--- src/rtl/fetch_sequencer_pkg.sv ---
// Shared types and constants for the instruction-fetch sequencer and its prefetch FIFO.
// The fetch FSM encodings are fixed so that debug views and traces stay stable.
package fetch_sequencer_pkg;

    localparam int XLEN    = 32;
    localparam int INSTR_W = 32;
    localparam logic [XLEN-1:0] RESET_PC_DEFAULT = 32'h0000_0000;

    typedef enum logic [1:0] {
        FS_IDLE       = 2'd0,
        FS_REQ        = 2'd1,
        FS_FLUSH_WAIT = 2'd2
    } fetch_state_e;

    typedef struct packed {
        logic [XLEN-1:0]    pc;
        logic [INSTR_W-1:0] instr;
    } fetch_entry_t;

    function automatic logic [XLEN-1:0] word_align(input logic [XLEN-1:0] addr);
        return addr & ~32'h0000_0003;
    endfunction

endpackage

--- src/rtl/fetch_sequencer_if.sv ---
// Bundle of the redirect, instruction-memory and decoder handshakes around the fetch sequencer.
// master = the sequencer itself, slave = memory/core side driving the opposite directions.
interface fetch_sequencer_if;
    import fetch_sequencer_pkg::*;

    logic                redirect_valid;
    logic [XLEN-1:0]     redirect_pc;
    logic                imem_req;
    logic [XLEN-1:0]     imem_addr;
    logic                imem_ack;
    logic [INSTR_W-1:0]  imem_rdata;
    logic [INSTR_W-1:0]  instruction;
    logic                instruction_RDY_BSY;
    logic [XLEN-1:0]     instr_pc;
    logic                decoder_rdy_bsy;

    modport master (
        input  redirect_valid, redirect_pc, imem_ack, imem_rdata, decoder_rdy_bsy,
        output imem_req, imem_addr, instruction, instruction_RDY_BSY, instr_pc
    );

    modport slave (
        output redirect_valid, redirect_pc, imem_ack, imem_rdata, decoder_rdy_bsy,
        input  imem_req, imem_addr, instruction, instruction_RDY_BSY, instr_pc
    );

endinterface

--- src/rtl/fetch_sequencer_fifo.sv ---
// Prefetch FIFO of {pc, instruction} entries with synchronous clear.
// The head is read straight from storage and forced to zero while empty.
module fetch_sequencer_fifo
    import fetch_sequencer_pkg::*;
#(
    parameter int DEPTH = 4
) (
    input  logic                     clk,
    input  logic                     rst,
    input  logic                     clr,
    input  logic                     push,
    input  logic                     pop,
    input  fetch_entry_t             push_data,
    output fetch_entry_t             head,
    output logic [$clog2(DEPTH):0]   count
);

    localparam int AW = $clog2(DEPTH);
    localparam int CW = AW + 1;

    fetch_entry_t     mem_r [DEPTH];
    logic [AW-1:0]    rd_ptr_r;
    logic [AW-1:0]    wr_ptr_r;
    logic [CW-1:0]    count_r;
    logic             pop_ok_s;

    // Pop is ignored while empty so the pointers can never run past the data.
    always_comb begin
        pop_ok_s = pop && (count_r != {CW{1'b0}});
        if (count_r != {CW{1'b0}}) begin
            head = mem_r[rd_ptr_r];
        end else begin
            head = '0;
        end
    end

    assign count = count_r;

    // Storage, pointers and occupancy; clear wins over push and pop.
    always_ff @(posedge clk or posedge rst) begin
        if (rst) begin
            rd_ptr_r <= {AW{1'b0}};
            wr_ptr_r <= {AW{1'b0}};
            count_r  <= {CW{1'b0}};
            for (int i = 0; i < DEPTH; i++) begin
                mem_r[i] <= '0;
            end
        end else if (clr) begin
            rd_ptr_r <= {AW{1'b0}};
            wr_ptr_r <= {AW{1'b0}};
            count_r  <= {CW{1'b0}};
        end else begin
            if (push) begin
                mem_r[wr_ptr_r] <= push_data;
                wr_ptr_r        <= wr_ptr_r + AW'(1'b1);
            end
            if (pop_ok_s) begin
                rd_ptr_r <= rd_ptr_r + AW'(1'b1);
            end
            case ({push, pop_ok_s})
                2'b10:   count_r <= count_r + CW'(1'b1);
                2'b01:   count_r <= count_r - CW'(1'b1);
                default: count_r <= count_r;
            endcase
        end
    end

endmodule

--- src/rtl/fetch_sequencer.sv ---
// Instruction-fetch controller: sequential req/ack fetches into a prefetch FIFO,
// ready/busy delivery to the decoder, and flush/refetch on redirect.
module fetch_sequencer
    import fetch_sequencer_pkg::*;
#(
    parameter int              DEPTH    = 4,
    parameter logic [XLEN-1:0] RESET_PC = RESET_PC_DEFAULT
) (
    input  logic                cpu_clk,
    input  logic                cpu_rst,
    fetch_sequencer_if.master   bus
);

    localparam int CW = $clog2(DEPTH) + 1;
    localparam logic [CW-1:0] DEPTH_C = CW'(DEPTH);

    fetch_state_e     state_r, state_nxt_s;
    logic [XLEN-1:0]  fetch_pc_r, fetch_pc_nxt_s;
    logic [XLEN-1:0]  pend_addr_r, pend_addr_nxt_s;
    logic             pend_r, pend_nxt_s;
    logic [XLEN-1:0]  addr_s;
    logic             issue_s, req_s, ack_s, rdy_s;
    logic             push_s, pop_s, clr_s;
    logic [CW-1:0]    count_s;
    fetch_entry_t     head_s, push_entry_s;

    // A request already outstanding keeps its address; a new one is only raised
    // when the FIFO has room for it, so a push can never hit a full FIFO.
    always_comb begin
        issue_s      = (state_r == FS_REQ) && !pend_r && (count_s < DEPTH_C);
        req_s        = pend_r || issue_s;
        addr_s       = pend_r ? pend_addr_r : fetch_pc_r;
        ack_s        = req_s && bus.imem_ack;
        rdy_s        = (count_s != {CW{1'b0}});
        push_entry_s = '{pc: addr_s, instr: bus.imem_rdata};
    end

    // Next-state and FIFO control; redirect overrides every other action.
    always_comb begin
        state_nxt_s     = state_r;
        fetch_pc_nxt_s  = fetch_pc_r;
        pend_nxt_s      = pend_r;
        pend_addr_nxt_s = pend_addr_r;
        push_s          = 1'b0;
        clr_s           = 1'b0;
        pop_s           = rdy_s && bus.decoder_rdy_bsy && !bus.redirect_valid;
        case (state_r)
            FS_IDLE: begin
                state_nxt_s = FS_REQ;
                if (bus.redirect_valid) begin
                    clr_s          = 1'b1;
                    fetch_pc_nxt_s = word_align(bus.redirect_pc);
                end else begin
                    fetch_pc_nxt_s = fetch_pc_r;
                end
            end
            FS_REQ: begin
                if (bus.redirect_valid) begin
                    clr_s          = 1'b1;
                    fetch_pc_nxt_s = word_align(bus.redirect_pc);
                    if (req_s && !ack_s) begin
                        state_nxt_s     = FS_FLUSH_WAIT;
                        pend_nxt_s      = 1'b1;
                        pend_addr_nxt_s = addr_s;
                    end else begin
                        state_nxt_s = FS_REQ;
                        pend_nxt_s  = 1'b0;
                    end
                end else if (ack_s) begin
                    push_s         = 1'b1;
                    fetch_pc_nxt_s = addr_s + 32'd4;
                    pend_nxt_s     = 1'b0;
                end else if (req_s) begin
                    pend_nxt_s      = 1'b1;
                    pend_addr_nxt_s = addr_s;
                end else begin
                    pend_nxt_s = 1'b0;
                end
            end
            FS_FLUSH_WAIT: begin
                // The abandoned request is still on the bus; its data is dropped.
                if (bus.redirect_valid) begin
                    clr_s          = 1'b1;
                    fetch_pc_nxt_s = word_align(bus.redirect_pc);
                end else begin
                    fetch_pc_nxt_s = fetch_pc_r;
                end
                if (ack_s) begin
                    state_nxt_s = FS_REQ;
                    pend_nxt_s  = 1'b0;
                end else begin
                    state_nxt_s = FS_FLUSH_WAIT;
                end
            end
            default: begin
                state_nxt_s = FS_IDLE;
                pend_nxt_s  = 1'b0;
            end
        endcase
    end

    // Sequencer state registers.
    always_ff @(posedge cpu_clk or posedge cpu_rst) begin
        if (cpu_rst) begin
            state_r     <= FS_IDLE;
            fetch_pc_r  <= RESET_PC;
            pend_r      <= 1'b0;
            pend_addr_r <= RESET_PC;
        end else begin
            state_r     <= state_nxt_s;
            fetch_pc_r  <= fetch_pc_nxt_s;
            pend_r      <= pend_nxt_s;
            pend_addr_r <= pend_addr_nxt_s;
        end
    end

    fetch_sequencer_fifo #(
        .DEPTH (DEPTH)
    ) u_fifo (
        .clk       (cpu_clk),
        .rst       (cpu_rst),
        .clr       (clr_s),
        .push      (push_s),
        .pop       (pop_s),
        .push_data (push_entry_s),
        .head      (head_s),
        .count     (count_s)
    );

    assign bus.imem_req            = req_s;
    assign bus.imem_addr           = addr_s;
    assign bus.instruction         = head_s.instr;
    assign bus.instr_pc            = head_s.pc;
    assign bus.instruction_RDY_BSY = rdy_s;

endmodule
--- src/flat_wrapper.sv ---
// flat-port wrapper written by rule: the top's interface ports become plain ports
module fetch_sequencer_flat import fetch_sequencer_pkg::*;
#(
    parameter int              DEPTH    = 4,
    parameter logic [XLEN-1:0] RESET_PC = RESET_PC_DEFAULT
)
  (cpu_clk, cpu_rst, bus_redirect_valid, bus_redirect_pc, bus_imem_ack, bus_imem_rdata, bus_decoder_rdy_bsy, bus_imem_req, bus_imem_addr, bus_instruction, bus_instruction_RDY_BSY, bus_instr_pc);
  fetch_sequencer_if bus_i ();
  input  logic cpu_clk;
  input  logic cpu_rst;
  input wire logic [$bits(bus_i.redirect_valid)-1:0] bus_redirect_valid;
  input wire logic [$bits(bus_i.redirect_pc)-1:0] bus_redirect_pc;
  input wire logic [$bits(bus_i.imem_ack)-1:0] bus_imem_ack;
  input wire logic [$bits(bus_i.imem_rdata)-1:0] bus_imem_rdata;
  input wire logic [$bits(bus_i.decoder_rdy_bsy)-1:0] bus_decoder_rdy_bsy;
  output wire logic [$bits(bus_i.imem_req)-1:0] bus_imem_req;
  output wire logic [$bits(bus_i.imem_addr)-1:0] bus_imem_addr;
  output wire logic [$bits(bus_i.instruction)-1:0] bus_instruction;
  output wire logic [$bits(bus_i.instruction_RDY_BSY)-1:0] bus_instruction_RDY_BSY;
  output wire logic [$bits(bus_i.instr_pc)-1:0] bus_instr_pc;
  assign bus_i.redirect_valid = bus_redirect_valid;
  assign bus_i.redirect_pc = bus_redirect_pc;
  assign bus_i.imem_ack = bus_imem_ack;
  assign bus_i.imem_rdata = bus_imem_rdata;
  assign bus_i.decoder_rdy_bsy = bus_decoder_rdy_bsy;
  assign bus_imem_req = bus_i.imem_req;
  assign bus_imem_addr = bus_i.imem_addr;
  assign bus_instruction = bus_i.instruction;
  assign bus_instruction_RDY_BSY = bus_i.instruction_RDY_BSY;
  assign bus_instr_pc = bus_i.instr_pc;
  fetch_sequencer #(.DEPTH(DEPTH), .RESET_PC(RESET_PC)) u_core (.cpu_clk(cpu_clk), .cpu_rst(cpu_rst), .bus(bus_i));
endmodule
--- config.mk ---
export PLATFORM = asap7
export DESIGN_NAME = fetch_sequencer_flat
export DESIGN_NICKNAME = d
export VERILOG_FILES = /design/src/rtl/fetch_sequencer_pkg.sv /design/src/rtl/fetch_sequencer_if.sv /design/src/rtl/fetch_sequencer_fifo.sv /design/src/rtl/fetch_sequencer.sv /design/src/flat_wrapper.sv
export SDC_FILE = /design/constraint.sdc
export NUM_CORES = 1
export LEC_CHECK = 0
export ABC_AREA = 1
export BUFFER_PORTS_ARGS = -buffer_cell BUFx4_ASAP7_75t_R
export CORE_ASPECT_RATIO = 1.75
export CORE_UTILIZATION = 45
export CORNER = WC
export CTS_CLUSTER_SIZE = 24
export DETAILED_ROUTE_END_ITERATION = 7
export HOLD_SLACK_MARGIN = 5.0
export PLACE_DENSITY_LB_ADDON = 0.12
export RECOVER_POWER = 25
export REMOVE_ABC_BUFFERS = 1
export SLEW_MARGIN = 10
export SYNTH_ARGS = -nofsm -noshare
export SYNTH_HDL_FRONTEND = slang
export SYNTH_SLANG_ARGS = --single-unit
--- constraint.sdc ---
# times in ps, capacitances in fF
create_clock -name cpu_clk -period 2120 [get_ports cpu_clk]
set_clock_uncertainty 5 [all_clocks]
set_input_delay 212 -clock cpu_clk [delete_from_list [all_inputs] [get_ports cpu_clk]]
set_output_delay 212 -clock cpu_clk [all_outputs]
set_load 0.5 [all_outputs]
==> flow_summary.toml, run 1 <==
[outcome]
status = "finished, violations left"
violations = "max-capacitance violations, max-slew violations"

[job]
max-cap-violations = 1

[clock_tree]
postCtsSetupBuffers = 0
cts_tree = "done"
clk_path_buf_depth = 3
clockRootBuffer = "BUFx8"
cts_hold_buffers = 0
clk_latency_ps = 127
cts.clk_slew.worst_paths_ps = 24
htreeDepth = 1
numClockSinks = 330
cts_inserted_buffers = 18
ctsResizeCount = 0

[floorplan]
die-area_um2 = 688
placementRows = 118
core_area_um2 = 580
die_height_um = 33.9
start_util_pct = 45.3
io-pin-count = 167
die_x_um = 20.3

[finish]
register_area_um2 = 125
synthToLayoutAreaGrowth_pct = 13.5
diodes = 0
fillers = 3061
multi_input_area_um2 = 121
final_area_um2 = 298
drive_gt1_share_pct = 13.0
final_nets = 2311
utilization_pct = 51.4

[place]
port_buffers = 164
place_area_um2 = 291
place_congestion = 0.548
pre_cts_ws_ps = 1207
dpl.hpwl_um = 3560

[timing]
fin_crit_ps = 1065
setup_violations = 0
slew_headroom_pct = -166
tns_ps = 0
maxClockFrequency_ghz = 0.939
hold_viol = 0
worst_slack_ps = 1055
worstMarginPinSlew_ps = 851
post-route-period-util_pct = 50.2
slew_viol_final = 239
rsz0062_at_grt = "no"

[synthesis]
synthArstFlopShare_pct = 100
ys_types = 33
synth_cells = 1841
ys.flop_type = "DFFASRHQNx1"
avgSynthCellArea_um2 = 0.143
ys_ff_latch = 330
ys_seq_area_share_pct = 47.7
syn_area_um2 = 262
yosysWarnings = 1

[detailed_routing]
wl_per_cell_um = 2.31
totalWireLength_um = 5750
drt_iter0_markers = 475
wl_m4_um = 506
drc_errors = 0
vias = 17800
drt_first_pass_iters = 7
drtAntennaViolNets = 0
wl_m2_um = 2190
viasPerCell = 7.13
route.m3.wl_um = 2960

[pwr]
power_density_nw_per_um2 = 2720
total_power_mw = 0.811
vdd_drop_max_mv = 0.842
p_leak_nw = 2790

[worst_setup_path]
cp.required_ps = 2262
worstSetupPathType = "primary input to asynchronous set/reset pin"
crit_arrival_ps = 1207
path_max_fanout = 80
cp-end-kind = "asynchronous set/reset pin"
crit_start = "cpu_rst"
reg2reg_depth = 9
start_kind = "primary input"
r2r_start = "u_core.pend_r$_DFFE_PP0P_"

[global_routing]
grt_pass1_vias = 16600
grt_usage_pct = 10.1
grt_pass1_wl_um = 9050
grt_max_degree = 81
overflow = 0

[min_path]
hold_depth = 1
min_from = "u_core.fetch_pc_r[0]$_DFFE_PP0P_"
hold_class = "flip-flop to flip-flop"
## final timing paths
check,slack (ps),to
setup / recovery,1055,u_core.pend_addr_r[14]$_DFFE_PP0P_
setup reg to reg,1232,u_core.u_fifo.mem_r[226]$_DFFE_PP0P_
min in group asynchronous,313,u_core.u_fifo.mem_r[130]$_DFFE_PP0P_
hold / removal,76,u_core.fetch_pc_r[0]$_DFFE_PP0P_
hold reg to reg,76,u_core.fetch_pc_r[0]$_DFFE_PP0P_
max in group cpu_clk,1224,bus_imem_addr[2]
## registers in the layout (all words and copies together) (netlist names)
register / cells
u_core.pend_addr_r: 32
u_core.state_r: 2
u_core.fetch_pc_r: 32
u_core.u_fifo.rd_ptr_r: 2
u_core.u_fifo.count: 3
u_core.pend_r: 1
u_core.u_fifo.mem_r: 256
u_core.u_fifo.wr_ptr_r: 2
## power breakdown
group | internal, mW | switching (mW) | leakage, nW
Clock | 0.0561 | 0.0481 | 157
Combinational | 0.205 | 0.224 | 1760
Sequential | 0.233 | 0.0422 | 871
Total | 0.493 | 0.314 | 2790
## area by class of cell
cell class              instances  area share (%)
repair buffers                189            6.43
tie cells                     330            4.84
clock buffers                  29            2.45
well taps                     236            2.31
inverters                      92            1.43
multi-input cells            1281            40.5
flip-flops and latches        330            42.0
clock inverters                 2          0.0538
## metrics by stage
step           hold WS (ps)  cells
2_1_floorplan          73.0   2033
3_3_place_gp           75.5   2458
3_5_place_dp           77.0   2458
4_1_cts                76.8   2489
5_1_grt                78.4   2489
6_report               76.4   2489
## critical path, cell delays in order
cell and delay [ps]:
BUFx4 34, INVx1 333, BUFx2 346, BUFx5 200
## synthesized netlist by cell type, types with 4 or more instances
| library cell | number | area share [%] |
|---|---|---|
| AND2x2 | 18 | 0.60 |
| AND3x1 | 16 | 0.53 |
| AO21x1 | 562 | 19 |
| AOI21x1 | 103 | 4.6 |
| AOI22x1 | 7 | 0.39 |
| BUFx12f | 7 | 0.70 |
| BUFx2 | 90 | 2.5 |
| BUFx3 | 26 | 0.87 |
| BUFx4f | 5 | 0.22 |
| BUFx6f | 8 | 0.44 |
| DFFASRHQNx1 | 330 | 48 |
| INVx1 | 87 | 1.4 |
| INVx2 | 4 | 0.089 |
| NAND2x1 | 106 | 3.5 |
| NAND2x2 | 15 | 0.83 |
| NAND3x1 | 10 | 0.61 |
| NOR2x1 | 338 | 11 |
| NOR2x2 | 11 | 0.61 |
| OA21x2 | 9 | 0.35 |
| OAI21x1 | 56 | 2.5 |
| OR2x2 | 6 | 0.20 |
| OR3x1 | 12 | 0.40 |
## cells by family after synthesis
family,share of synthesized area (%)
flip-flops,47.7
buffers and inverters,6.35
AO/OA/AOI/OAI,26.7
XOR/XNOR,0.122
other,0.0167
AND/OR/NAND/NOR,19.1
## cells in the final DEF, fill, tap and decap left out
cell	synthesis	final
AND2x2	18	18
AND3x1	16	16
AO21x1	562	562
AO221x1	1	1
AOI21x1	103	103
AOI22x1	7	7
BUFx10	0	3
BUFx16f	0	16
BUFx2	90	11
BUFx3	26	6
BUFx4	0	164
BUFx5	1	8
BUFx6f	8	2
BUFx8	0	8
DFFASRHQNx1	330	330
INVx1	87	83
INVx2	4	5
INVx3	0	2
INVx4	0	3
INVx5	1	1
NAND2x1	106	106
NAND2x2	15	15
NAND3x1	10	10
NAND3x2	2	2
NOR2x1	338	338
NOR2x2	11	11
NOR3x1	3	3
NOR3x2	1	1
OA211x2	1	1
OA21x2	9	9
OAI21x1	56	56
OAI22x1	2	2
OR2x2	6	6
OR3x1	12	12
TIEHIx1	1	330
XNOR2x2	1	1
XOR2x2	1	1
## metal layers
| layer | up-vias | GRT usage [%] | part of all wire, % |
|---|---|---|---|
| M6 | 0 | 0 | 0 |
| M3 | 922 | 21.4 | 51 |
| M5 | 0 | 1.46 | 1.7 |
| M1 | 6568 | - | - |
| M7 | - | 0 | 0 |
| M2 | 10200 | 24.3 | 38 |
| M4 | 80 | 1.83 | 8.8 |
No activity file was read; power rests on OpenSTA's default activity.
==> run 2, diff against run 1 <==
clock period = 1080 ps   (was 2120 ps; I/O delays follow)
==> flow_summary.toml, run 2 (same netlist as run 1, synthesis figures left out) <==
[outcome]
status = "finished, violations left"
violations = "max-slew violations"

[detailed_routing]
viasPerCell = 7.24
wl_per_cell_um = 2.34
route.m3.wl_um = 3000
totalWireLength_um = 5830
vias = 18000
drtAntennaViolNets = 0
drt_iter0_markers = 374
wl_m4_um = 520
wl_m2_um = 2240
drt_first_pass_iters = 4
drc_errors = 0

[finish]
largest_register_ffs = 256
layout_common_cells = "562 x AO21x1, 338 x NOR2x1, 330 x DFFASRHQNx1, 330 x TIEHIx1, 164 x BUFx4"
drive_gt1_share_pct = 13.1
regMostFlops = "u_core.u_fifo.mem_r"
utilization_pct = 51.4
diodes = 0
top_regs = "u_core.u_fifo.mem_r (256), u_core.fetch_pc_r (32), u_core.pend_addr_r (32)"
layout_commonest_cell = "AO21x1"
synthToLayoutAreaGrowth_pct = 13.5
final_area_um2 = 298
final_nets = 2313

[worst_setup_path]
crit_arrival_ps = 722
start_kind = "flip-flop"
crit_path_cell_trace = "BUFx5 -> BUFx2 -> AO21x1 -> AO21x1 -> AOI21x1 -> BUFx4"
critPathMostFrequentCell = "AO21x1"
crit_path_top_delay_cell = "BUFx2"
cp.required_ps = 967
critical-path-top-delay-family = "buffers and inverters"
cp-end-kind = "primary output"
worstSetupPathType = "flip-flop to primary output"
path_buf_inv = 3
slowest_delay_ps = 161
path_max_fanout = 91

[pwr]
power_density_nw_per_um2 = 5320
pwr-share-seq_pct = 34.0
switching_power_mw = 0.623
p_int_mw = 0.961
vdd_drop_max_mv = 1.76
p_leak_nw = 2780
clkPwrFrac_pct = 12.7
combPwrFrac_pct = 53.3
switching_share_pct = 39.3

[floorplan]
die_x_um = 20.3
io-pin-count = 167
die_height_um = 33.9
die-area_um2 = 688
placementRows = 118
core_area_um2 = 580
start_util_pct = 45.3

[place]
dpl.hpwl_um = 3600
port_buffers = 164
place_area_um2 = 291
place_congestion = 0.543

[timing]
hold_slack_ps = 19.4
hold_viol = 0
worstMarginPinSlew_ps = 652
slew_headroom_pct = -104
rsz0062_at_grt = "no"
fin_crit_ps = 835
post-route-period-util_pct = 77.3
slew_viol_final = 284
setup_violations = 0
maxClockFrequency_ghz = 1.20

[clock_tree]
htreeDepth = 1
ctsResizeCount = 0
clk_path_buf_depth = 3
clockRootBuffer = "BUFx8"
cts_tree = "done"
cts_inserted_buffers = 19
cts_hold_buffers = 0
clk_latency_ps = 128
numClockSinks = 330
cts.clk_slew.worst_paths_ps = 24
postCtsSetupBuffers = 0

[global_routing]
grt_usage_pct = 10.2
grt_max_degree = 92
overflow = 0
grt_pass1_vias = 16900
grt_pass1_wl_um = 9120

[job]
max-cap-violations = 0

[min_path]
hold_class = "primary input to flip-flop"
==> run 2: changes by cell type in the layout (fill, tap and decap cells not counted), sizes merged <==
| cell | delta |
|---|---|
| INV | +1 |
| CKINVDC | +1 |
==> run 2: final timing paths <==
| path | start | end | slack, ps | depth (start not counted) |
|---|---|---|---|---|
| max | u_core.u_fifo.rd_ptr_r[0]$_DFFE_PP0P_ | bus_instr_pc[10] | 245 | 6 |
| max reg2reg | u_core.state_r[0]$_DFFE_PP0P_ | u_core.u_fifo.mem_r[124]$_DFFE_PP0P_ | 366 | 10 |
| min reg2reg | u_core.fetch_pc_r[0]$_DFFE_PP0P_ | u_core.fetch_pc_r[0]$_DFFE_PP0P_ | 75 | 1 |
| max in group asynchronous | cpu_rst | u_core.u_fifo.mem_r[114]$_DFFE_PP0P_ | 396 | 3 |
| min | bus_redirect_pc[25] | u_core.fetch_pc_r[25]$_DFFE_PP0P_ | 19 | 3 |
| min in group asynchronous | cpu_rst | u_core.u_fifo.mem_r[81]$_DFFE_PP0P_ | 170 | 2 |
==> run 2: cell type report <==
type                    count  area, um^2
clock buffers              28        6.75
flip-flops and latches    330         125
tie cells                 330        14.4
multi-input cells        1281         121
inverters                  92        4.27
well taps                 236        6.88
fillers                  3073         282
clock inverters             4       0.642
repair buffers            190        19.2
==> run 2: worst register-to-register path, stage by stage, from the launching register on <==
cell	delay, ps
DFFASRHQNx1	109
INVx2	34
NAND2x2	23
OA21x2	51
NOR2x2	26
NAND2x2	42
NOR2x1	39
AND2x2	102
BUFx5	148
NOR2x1	89
AO21x1	41
==> run 2: through the flow <==
step	power (mW)	TNS, ps	std cells	worst slack (ps)
final	1.59	0	2491	245
after floorplan	1.24	-324957	2033	-645
after CTS	1.60	0	2491	252
after global placement	1.38	0	2459	367
after global routing	1.65	0	2491	221
after detailed placement	1.39	0	2459	364
==> run 2: metal layers <==
| layer | GRT usage, % | up-vias | share of wire, % |
|---|---|---|---|
| M7 | 0 | - | 0 |
| M6 | 0 | 0 | 0 |
| M5 | 1.21 | 0 | 1.3 |
| M4 | 1.74 | 77 | 8.9 |
| M3 | 22.0 | 975 | 51 |
| M2 | 24.4 | 10400 | 38 |
| M1 | - | 6572 | - |
==> run 2: power by group through the flow <==
| stage | sequential [mW] | combinational (mW) | clock (mW) |
|---|---|---|---|
| finish | 0.540 | 0.846 | 0.201 |
| global route | 0.546 | 0.895 | 0.213 |
| CTS | 0.539 | 0.853 | 0.205 |
| detailed placement | 0.544 | 0.849 | 0 |
| global placement | 0.541 | 0.843 | 0 |
| floorplan | 0.565 | 0.676 | 0 |
==> run 3, diff against run 2 <==
ABC_AREA = 0   (was 1)
clock period = 840 ps   (was 1080 ps; I/O delays follow)
==> flow_summary.toml, run 3 <==
[clock_tree]
cts_tree = "done"
clk_latency_ps = 128
clk_path_buf_depth = 3
cts_inserted_buffers = 18
htreeDepth = 1
ctsResizeCount = 0
numClockSinks = 330
clockRootBuffer = "BUFx8"
cts.clk_slew.worst_paths_ps = 25

[place]
place_congestion = 0.540
port_buffers = 164
dpl.hpwl_um = 3570

[synthesis]
ys_types = 39
synth_area_leaders = "DFFASRHQNx1 48%, OA21x2 8.6%, NAND2x1 7.3%"
synthArstFlopShare_pct = 100
yosysWarnings = 1
synthTopCellsByCount = "330 x DFFASRHQNx1, 218 x NAND2x1, 218 x OA21x2"
syn_area_um2 = 260
ys_ff_latch = 330
ys_seq_area_share_pct = 48.1
ys.flop_type = "DFFASRHQNx1"
yosys.area.top_type = "DFFASRHQNx1"
avgSynthCellArea_um2 = 0.141
synthMostInstantiatedCell = "DFFASRHQNx1"
synth_cells = 1840
yosys.area.top_type_share_pct = 48.1

[floorplan]
io-pin-count = 167
core_area_um2 = 571
die-area_um2 = 682
placementRows = 117
start_util_pct = 45.5
die_height_um = 33.8
die_x_um = 20.2

[outcome]
status = "finished, violations left"
violations = "max-capacitance violations, max-slew violations"

[pwr]
total_power_mw = 1.88
combPwrFrac_pct = 54.3
switching_share_pct = 35.4
power_density_nw_per_um2 = 6280
pwr-share-seq_pct = 32.0
p_int_mw = 1.21
switching_power_mw = 0.666
clkPwrFrac_pct = 13.8
vdd_drop_max_mv = 1.84
p_leak_nw = 3110

[timing]
rsz0062_at_grt = "no"
hold_slack_ps = 17.5
setup_violations = 0
maxClockFrequency_ghz = 1.41
post-route-period-util_pct = 84.4
fin_crit_ps = 709
slew_viol_final = 306
tns_ps = 0
slew_headroom_pct = -189
worstMarginPinSlew_ps = 925
hold_viol = 0

[detailed_routing]
viasPerCell = 7.10
totalWireLength_um = 5840
wl_per_cell_um = 2.32
drt_iter0_markers = 416
drc_errors = 0
drtAntennaViolNets = 0
wl_m4_um = 483
vias = 17900
route.m3.wl_um = 3000
wl_m2_um = 2250
drt_first_pass_iters = 4

[finish]
top_regs = "u_core.u_fifo.mem_r (256), u_core.fetch_pc_r (32), u_core.pend_addr_r (32)"
regMostFlops = "u_core.u_fifo.mem_r"
drive_gt1_share_pct = 36.4
final_nets = 2341
largest_register_ffs = 256
layout_common_cells = "330 x DFFASRHQNx1, 330 x TIEHIx1, 218 x OA21x2, 218 x NAND2x1, 195 x AO21x1"
synthToLayoutAreaGrowth_pct = 15.1
diodes = 0

[global_routing]
grt_pass1_vias = 16700
grt_max_degree = 72
grt_pass1_wl_um = 9040
overflow = 0
grt_usage_pct = 10.2

[worst_setup_path]
path_max_fanout = 65
worstSetupPathType = "flip-flop to flip-flop"
r2r_slack_ps = 131
cp.required_ps = 944
crit_arrival_ps = 813
start_kind = "flip-flop"
cp-end-kind = "flip-flop"

[job]
max-cap-violations = 1

[min_path]
hold_class = "primary input to flip-flop"
## run 3: cell types whose count changed after synthesis, sizes merged, moves of 23 or more
cell   change
NAND2     +97
AO21     -367
BUF       +23
OA211    +137
OA21     +209
OR2       +68
NOR2     -249
AND2      +80
INV       +81
AOI21     -80
OAI21     -51
## run 3: final cells by class
cell class / count / area, um^2
inverters: 173 / 7.65
well taps: 234 / 6.82
flip-flops and latches: 330 / 125
fillers: 2980 / 272
repair buffers: 243 / 23.5
clock buffers: 27 / 6.84
clock inverters: 3 / 0.248
multi-input cells: 1176 / 115
tie cells: 330 / 14.4
## run 3: cell families (layout without fill, tap and decap cells)
family | after synthesis | count (layout) | synth area share (%)
compound gates | 597 | 597 | 23.6
simple gates | 554 | 554 | 19.0
xor+xnor | 24 | 24 | 1.49
flops | 330 | 330 | 48.1
other cells | 1 | 330 | 0.0168
fa+ha+maj | 1 | 1 | 0.0505
buf+inv | 333 | 446 | 7.79
## run 3: timing repair
item                      in CTS  in global routing
hold buffers                  33                  0
setup buffers                  0                  0
hold endpoints to repair     129                  0
## run 3: routing by layer
layer	GRT usage (%)	vias to the layer above	share of wire [%]
M1	-	6574	-
M2	24.2	10400	39
M3	21.8	859	51
M4	2.00	76	8.3
M5	1.53	0	1.7
M6	0	0	0
M7	0	-	0
## run 3: path summary, 6_finish.rpt
kind	cells after the start	end	startpoint
setup / recovery	7	u_core.u_fifo.mem_r[13]$_DFFE_PP0P_	u_core.pend_r$_DFFE_PP0P_
hold / removal	3	u_core.fetch_pc_r[10]$_DFFE_PP0P_	bus_redirect_pc[10]
setup reg to reg	7	u_core.u_fifo.mem_r[13]$_DFFE_PP0P_	u_core.pend_r$_DFFE_PP0P_
hold reg to reg	1	u_core.fetch_pc_r[14]$_DFFE_PP0P_	u_core.fetch_pc_r[14]$_DFFE_PP0P_
max in group asynchronous	3	u_core.u_fifo.mem_r[154]$_DFFE_PP0P_	cpu_rst
min in group asynchronous	2	u_core.u_fifo.mem_r[145]$_DFFE_PP0P_	cpu_rst
## run 3: power groups by stage
| stage | combinational, mW | clock [mW] | sequential, mW |
|---|---|---|---|
| 6_report | 1.02 | 0.259 | 0.601 |
| 5_1_grt | 1.08 | 0.272 | 0.609 |
| 3_5_place_dp | 1.02 | 0 | 0.608 |
| 3_3_place_gp | 1.01 | 0 | 0.606 |
| 4_1_cts | 1.03 | 0.262 | 0.601 |
| 2_1_floorplan | 0.733 | 0 | 0.632 |
## run 3: critical path, cell delays in order, from the launching register on
cell	delay, ps
DFFASRHQNx1	114
INVx5	68
AO31x2	69
AND3x1	108
INVx1	88
OR3x1	57
BUFx5	88
OA21x2	67
## run 3: through the flow
step                      std cells  setup slack [ps]  area, um^2  util, %
after global routing           2516              92.2         299     52.4
final                          2516               131         299     52.4
after detailed placement       2453               139         290     50.7
after floorplan                2009              -896         262        -
after global placement         2453               141         290     50.7
after CTS                      2516               130         299     52.4
